## src/rtl/accum_unit.sv

```systemverilog
// accum_unit: signed run accumulator fed by a valid/ready operand stream.
// Define SATURATE_EN to clamp on overflow instead of two's complement wrap.
module accum_unit #(
    parameter int WIDTH    = 5,
    parameter int IN_WIDTH = 5,
    parameter int COUNT    = 4
) (
    input  logic                clk,
    input  logic                reset,
    input  logic                start,
    input  logic                op_sub,
    input  logic                in_valid,
    input  logic [IN_WIDTH-1:0] in_data,
    output logic                in_ready,
    output logic [WIDTH-1:0]    result,
    output logic                gt_zero,
    output logic                ovf,
    output logic                busy,
    output logic                done
);

    localparam int CW = $clog2(COUNT + 1);
    localparam logic [CW-1:0] LAST_IDX = CW'(COUNT - 1);

    typedef enum logic [1:0] {
        IDLE = 2'd0,
        ACC  = 2'd1,
        DONE = 2'd2
    } state_t;

    state_t            state_q, state_d;
    logic [CW-1:0]     count_q, count_d;
    logic [WIDTH-1:0]  result_q, result_d;
    logic              ovf_q, ovf_d;

    logic [WIDTH:0]    op_ext;
    logic [WIDTH:0]    acc_ext;
    logic [WIDTH:0]    sum;
    logic              sum_ovf;
    logic [WIDTH-1:0]  sum_fix;
    logic              xfer;

    // One guard bit above WIDTH exposes overflow as a mismatch of the top two bits.
    assign op_ext  = {{(WIDTH + 1 - IN_WIDTH){in_data[IN_WIDTH-1]}}, in_data};
    assign acc_ext = {result_q[WIDTH-1], result_q};
    assign sum     = op_sub ? (acc_ext - op_ext) : (acc_ext + op_ext);
    assign sum_ovf = sum[WIDTH] ^ sum[WIDTH-1];

`ifdef SATURATE_EN
    // The guard bit carries the true sign, so it picks the clamp direction.
    always_comb begin
        sum_fix = sum[WIDTH-1:0];
        if (sum_ovf) begin
            sum_fix = sum[WIDTH] ? {1'b1, {(WIDTH-1){1'b0}}}
                                 : {1'b0, {(WIDTH-1){1'b1}}};
        end
    end
`else
    assign sum_fix = sum[WIDTH-1:0];
`endif

    assign xfer = (state_q == ACC) && in_valid;

    always_comb begin
        state_d  = state_q;
        count_d  = count_q;
        result_d = result_q;
        ovf_d    = ovf_q;
        case (state_q)
            IDLE: begin
                if (start) begin
                    state_d  = ACC;
                    count_d  = '0;
                    result_d = '0;
                    ovf_d    = 1'b0;
                end
            end
            ACC: begin
                if (xfer) begin
                    result_d = sum_fix;
                    ovf_d    = ovf_q | sum_ovf;
                    count_d  = count_q + CW'(1);
                    if (count_q == LAST_IDX) begin
                        state_d = DONE;
                    end
                end
            end
            DONE: begin
                state_d = IDLE;
            end
            default: begin
                state_d = IDLE;
            end
        endcase
    end

    always_ff @(posedge clk or negedge reset) begin
        if (!reset) begin
            state_q  <= IDLE;
            count_q  <= '0;
            result_q <= '0;
            ovf_q    <= 1'b0;
        end else begin
            state_q  <= state_d;
            count_q  <= count_d;
            result_q <= result_d;
            ovf_q    <= ovf_d;
        end
    end

    assign in_ready = (state_q == ACC);
    assign busy     = (state_q == ACC);
    assign done     = (state_q == DONE);
    assign result   = result_q;
    assign ovf      = ovf_q;
    assign gt_zero  = (result_q != '0) && !result_q[WIDTH-1];

endmodule

```

## config.mk

```make
export PLATFORM = ihp-sg13g2
export DESIGN_NAME = accum_unit
export DESIGN_NICKNAME = d
export VERILOG_FILES = /design/src/rtl/accum_unit.sv
export SDC_FILE = /design/constraint.sdc
export NUM_CORES = 1
export LEC_CHECK = 0
export BUFFER_PORTS_ARGS = -buffer_cell sg13g2_buf_4
export CAP_MARGIN = 0
export CORE_MARGIN = 20
export CORE_UTILIZATION = 30
export CTS_CLUSTER_DIAMETER = 60
export DETAILED_ROUTE_END_ITERATION = 10
export RECOVER_POWER = 25
export SETUP_SLACK_MARGIN = 0.15
export SYNTH_ARGS = -nofsm -noshare
export SYNTH_HDL_FRONTEND = slang
export SYNTH_SLANG_ARGS = --single-unit
```

## constraint.sdc

```tcl
create_clock -name clk -period 2.3 [get_ports clk]
set_input_delay 0.115 -clock clk [delete_from_list [all_inputs] [get_ports clk]]
set_output_delay 0.115 -clock clk [all_outputs]
set_load 0.01 [all_outputs]
```

==> reports/summary.md <==
In this run the critical register-to-register path is captured at result[4]. For this block, the routed nets add up to 3166 um of wire. Setup repair after global routing left no endpoint under its margin. The first detailed-routing pass ran for 4 iterations. The register clock-pin slew on the reported worst setup and hold paths is 0.04 ns. The path type of the worst min-delay path was in2async. The diode insertion count for antenna repair is 0, and the maximum number of pins on one net before global-route repair is 9. Dividing the detail-routed via count by the number of cells gives 6.314. The Metal2 routed wirelength after detailed routing came out at 1549 um. The number of gates on the worst path with buffers counted came out at 7. The tools report the overall routing resource usage as 0.03568.

The Metal4 wire length was 50 um. The netlist area before placement is 0.001580 sq mm. The run gives 0.3226 as the effective utilization at floorplan. The power share of the combinational group was 0.428. The number of design-rule violations left by the first detailed-router iteration came out at 59. The floorplan step defined a die boundary enclosing 0.01267 sq mm.

The run gives 0 as the number of hold buffers added after cts. The signal on the critical path passes through o21ai_1 -> and3_2 -> a21oi_2 -> a221oi_1 -> a21o_1 -> nand3_1 -> a22oi_1. For the pin with the worst max-slew slack, the measured transition is 0.3145 ns.

After global routing the overflow that remains totals 0. The category of the worst setup path capture point is a flip-flop. For the pre-CTS setup slack, the log shows 0.8742 ns. For this block, the via count after detailed routing is 884. The initialized floorplan defines 18 standard-cell rows. From left edge to right edge, the die measures 112.6 um.

Among all stages on the critical path, the largest delay is contributed by sg13g2_dfrbpq_1. The number of max-fanout violations in the final report is 0, and the biggest cell delay along the critical path is 0.25 ns. The tools report the critical register-to-register path startpoint as result[0]. In this run the clock root is driven by a sg13g2_buf_4.

The largest driver fanout on the critical path was 8. The sequential element share of the synthesized area was 0.3410. VDD sags by at most 0.004920 V.

The per-instance average area after synthesis works out to 13.51 sq um. The tapcell count came out at 0. The share of the clock period used by the worst path after layout works out to 0.5705.

In this run, post-CTS repair resized a total of 0 instances. The routed length on Metal3 is 1566 um. For the DRC violations left, the log shows 0. At the later pin of the worst-skew pair, clock insertion delay measures 0.17 ns. Dividing the detail-routed wire length by the instance count gives 22.61 um. In this run the deepest clock path goes through 2 buffers.

Measured along the y axis, the die boundary spans 112.6 um. The congestion estimate from routability-driven global placement came to 0.4988. Fraction of layout instances using a drive strength above 1: 0.1786. Derived from the worst setup path, the maximum achievable clock frequency is 0.7621 GHz.

STA classifies the critical path startpoint as a flip-flop. The tools report the depth of the CTS H-tree as 1. In this design, the largest share of critical-path delay is due to compound AO/OA/AOI/OAI gates.

The number of slew-limit violations in the final report is 0, and the count of buffers inserted at the top-level ports is 19. STA puts the critical path data required time at 2.35 ns. The remaining max-slew budget at the tightest pin is 0.8746, and the number of register bits inferred by synthesis is 11. Counting distinct cell types in the post-synthesis netlist gives 30. Compared with the post-synthesis result, the final layout area differs by 18.94%. Across the run, the number of max-cap violations was 0. Number of antenna violations at the first check in global routing: 0. Buffers inserted during clock tree synthesis total 3. By startpoint and endpoint, the worst setup path is classified as reg2reg. Setup violations remaining at the end of the flow were counted as 0.

The number of post-CTS setup repair buffers is 0, and the reported net switching power is 0.0002898 W. The logs give 0.099 for the clock network fraction of design power and 0.473 for the proportion of power drawn by flip-flops and latches. The run gives 0 ns as the setup TNS. The number of sinks handled by clock tree synthesis was 11.

The clock period could shrink to 1.312 ns. The filler cell count in the final layout is 331, and the worst reg-to-reg path cell count is 7. Via count of the first global-routing pass: 867. The worst path meets setup with 0.9878 ns of slack. The share of total power consumed by net switching was 0.3166; the internal portion of total power was 0.0006251 W. The number of hold violations in the final report came out at 0.

The flow ran to the end, and the final reports show no timing, DRC or antenna violations. The synthesis warning total is 1, and the gate count of the mapped netlist is 117. The run gives 0.001297 ns as the maximum clock skew at final layout. The analysis attributes to cell leakage a power of 194.9 nW. TritonCTS built the clock tree.

Counting every net in the synthesized netlist gives 127. Data arrives at the worst endpoint at 1.36 ns. The remaining number of nets flagged by the antenna check after routing is 0, and the global-route wire length before repair is 5112 um. For this run, the post-layout net count is 151. The area of the core region was 0.004899 sq mm.

The combined buffer and inverter count along the critical path is 0. For this design the ratio of total power to cell area is 486.8 mW/mm^2. The run gives 2608 um as the detailed placer's ending HPWL. The tools report the total chip power as 0.0009151 W. The worst reg-to-reg setup slack is 0.99 ns. In this run the count of I/O pins placed on the die edge is 20.
## final cells by class
class,count,area (sq um),share of cell area
Multi-Input combinational cell,96,963.4,0.5125
Sequential cell,11,538.9,0.2867
Clock inverter,1,5.443,0.002896
Inverter,7,38.10,0.02027
Clock buffer,3,43.55,0.02317
Timing Repair Buffer,22,290.3,0.1544
## sequential cells by signal, indices dropped and copies added (netlist names)
signal	flops
count_q	3
state_q	2
ovf	1
result	5
## layer usage
metal   track usage  share of wire  vias to the layer above
Metal5            0              0                        -
Metal3      0.06001           0.49                       15
Metal4            0          0.016                        0
Metal2      0.08588           0.49                      405
Metal1            -              -                      464
## power groups by stage
stage          Combinational (W)  Sequential, W   Clock, W
6_report                0.000391       0.000433  0.0000908
5_1_grt                 0.000434       0.000443   0.000100
4_1_cts                 0.000397       0.000433  0.0000934
3_5_place_dp            0.000394       0.000437          0
3_3_place_gp            0.000388       0.000434          0
2_1_floorplan           0.000242       0.000428          0
## per-stage QoR
step	instance area [sq um]	utilization	hold slack (ns)	std cells
floorplan	1580	-	0.2120	117
global placement	1838	0.3752	0.3037	136
detailed placement	1838	0.3752	0.3048	136
CTS	1887	0.3852	0.1257	140
global route	1880	0.3837	0.1781	140
finish	1880	0.3837	0.1767	140
## cell usage after synthesis (all sizes together)
cell type / count / area, sq um
or2: 2 / 18.14
nor2: 10 / 72.58
a221oi: 3 / 43.55
nor3: 4 / 36.29
buf: 3 / 39.92
nand4: 1 / 10.89
o21ai: 11 / 99.79
and3: 2 / 25.40
dfrbpq: 11 / 538.9
a21oi: 4 / 41.73
a22oi: 5 / 54.24
xnor2: 2 / 29.03
a21o: 6 / 76.20
xor2: 3 / 43.55
mux2: 2 / 36.29
nand2b: 3 / 32.66
inv: 7 / 38.10
or3: 2 / 25.40
nand3: 5 / 45.36
nor4: 3 / 32.66
nand3b: 1 / 12.70
and2: 11 / 99.79
nor2b: 4 / 36.29
nand2: 12 / 90.72
## placed cells by master (no fill, tap or decap), types with 4 or more instances in the layout
cell,count
sg13g2_nor2_1,10
sg13g2_nor3_1,4
sg13g2_nand3_1,5
sg13g2_buf_1,4
sg13g2_nor2b_1,4
sg13g2_inv_1,8
sg13g2_a22oi_1,5
sg13g2_dfrbpq_1,11
sg13g2_a21o_1,6
sg13g2_nand2_1,11
sg13g2_o21ai_1,11
sg13g2_buf_4,21
sg13g2_and2_1,11
## how the worst max path moves through the flow
stage	slack (ns)	endpoint	start
floorplan	1.12	result[4]	result[0]
global placement	0.92	ovf	op_sub
detailed placement	0.87	result[4]	op_sub
CTS	1.0	result[4]	result[0]
global route	0.88	result[3]	result[0]
finish	0.99	result[4]	result[0]
## kinds of logic (layout without fill, tap and decap cells)
kind of cell | after synthesis | in the layout | synth area share
simple gates | 60 | 60 | 0.3410
xor+xnor | 5 | 5 | 0.04593
flops | 11 | 11 | 0.3410
buf+inv | 10 | 33 | 0.04937
compound gates | 29 | 29 | 0.1997
mux | 2 | 2 | 0.02296
No activity file was read; power rests on OpenSTA's default activity.
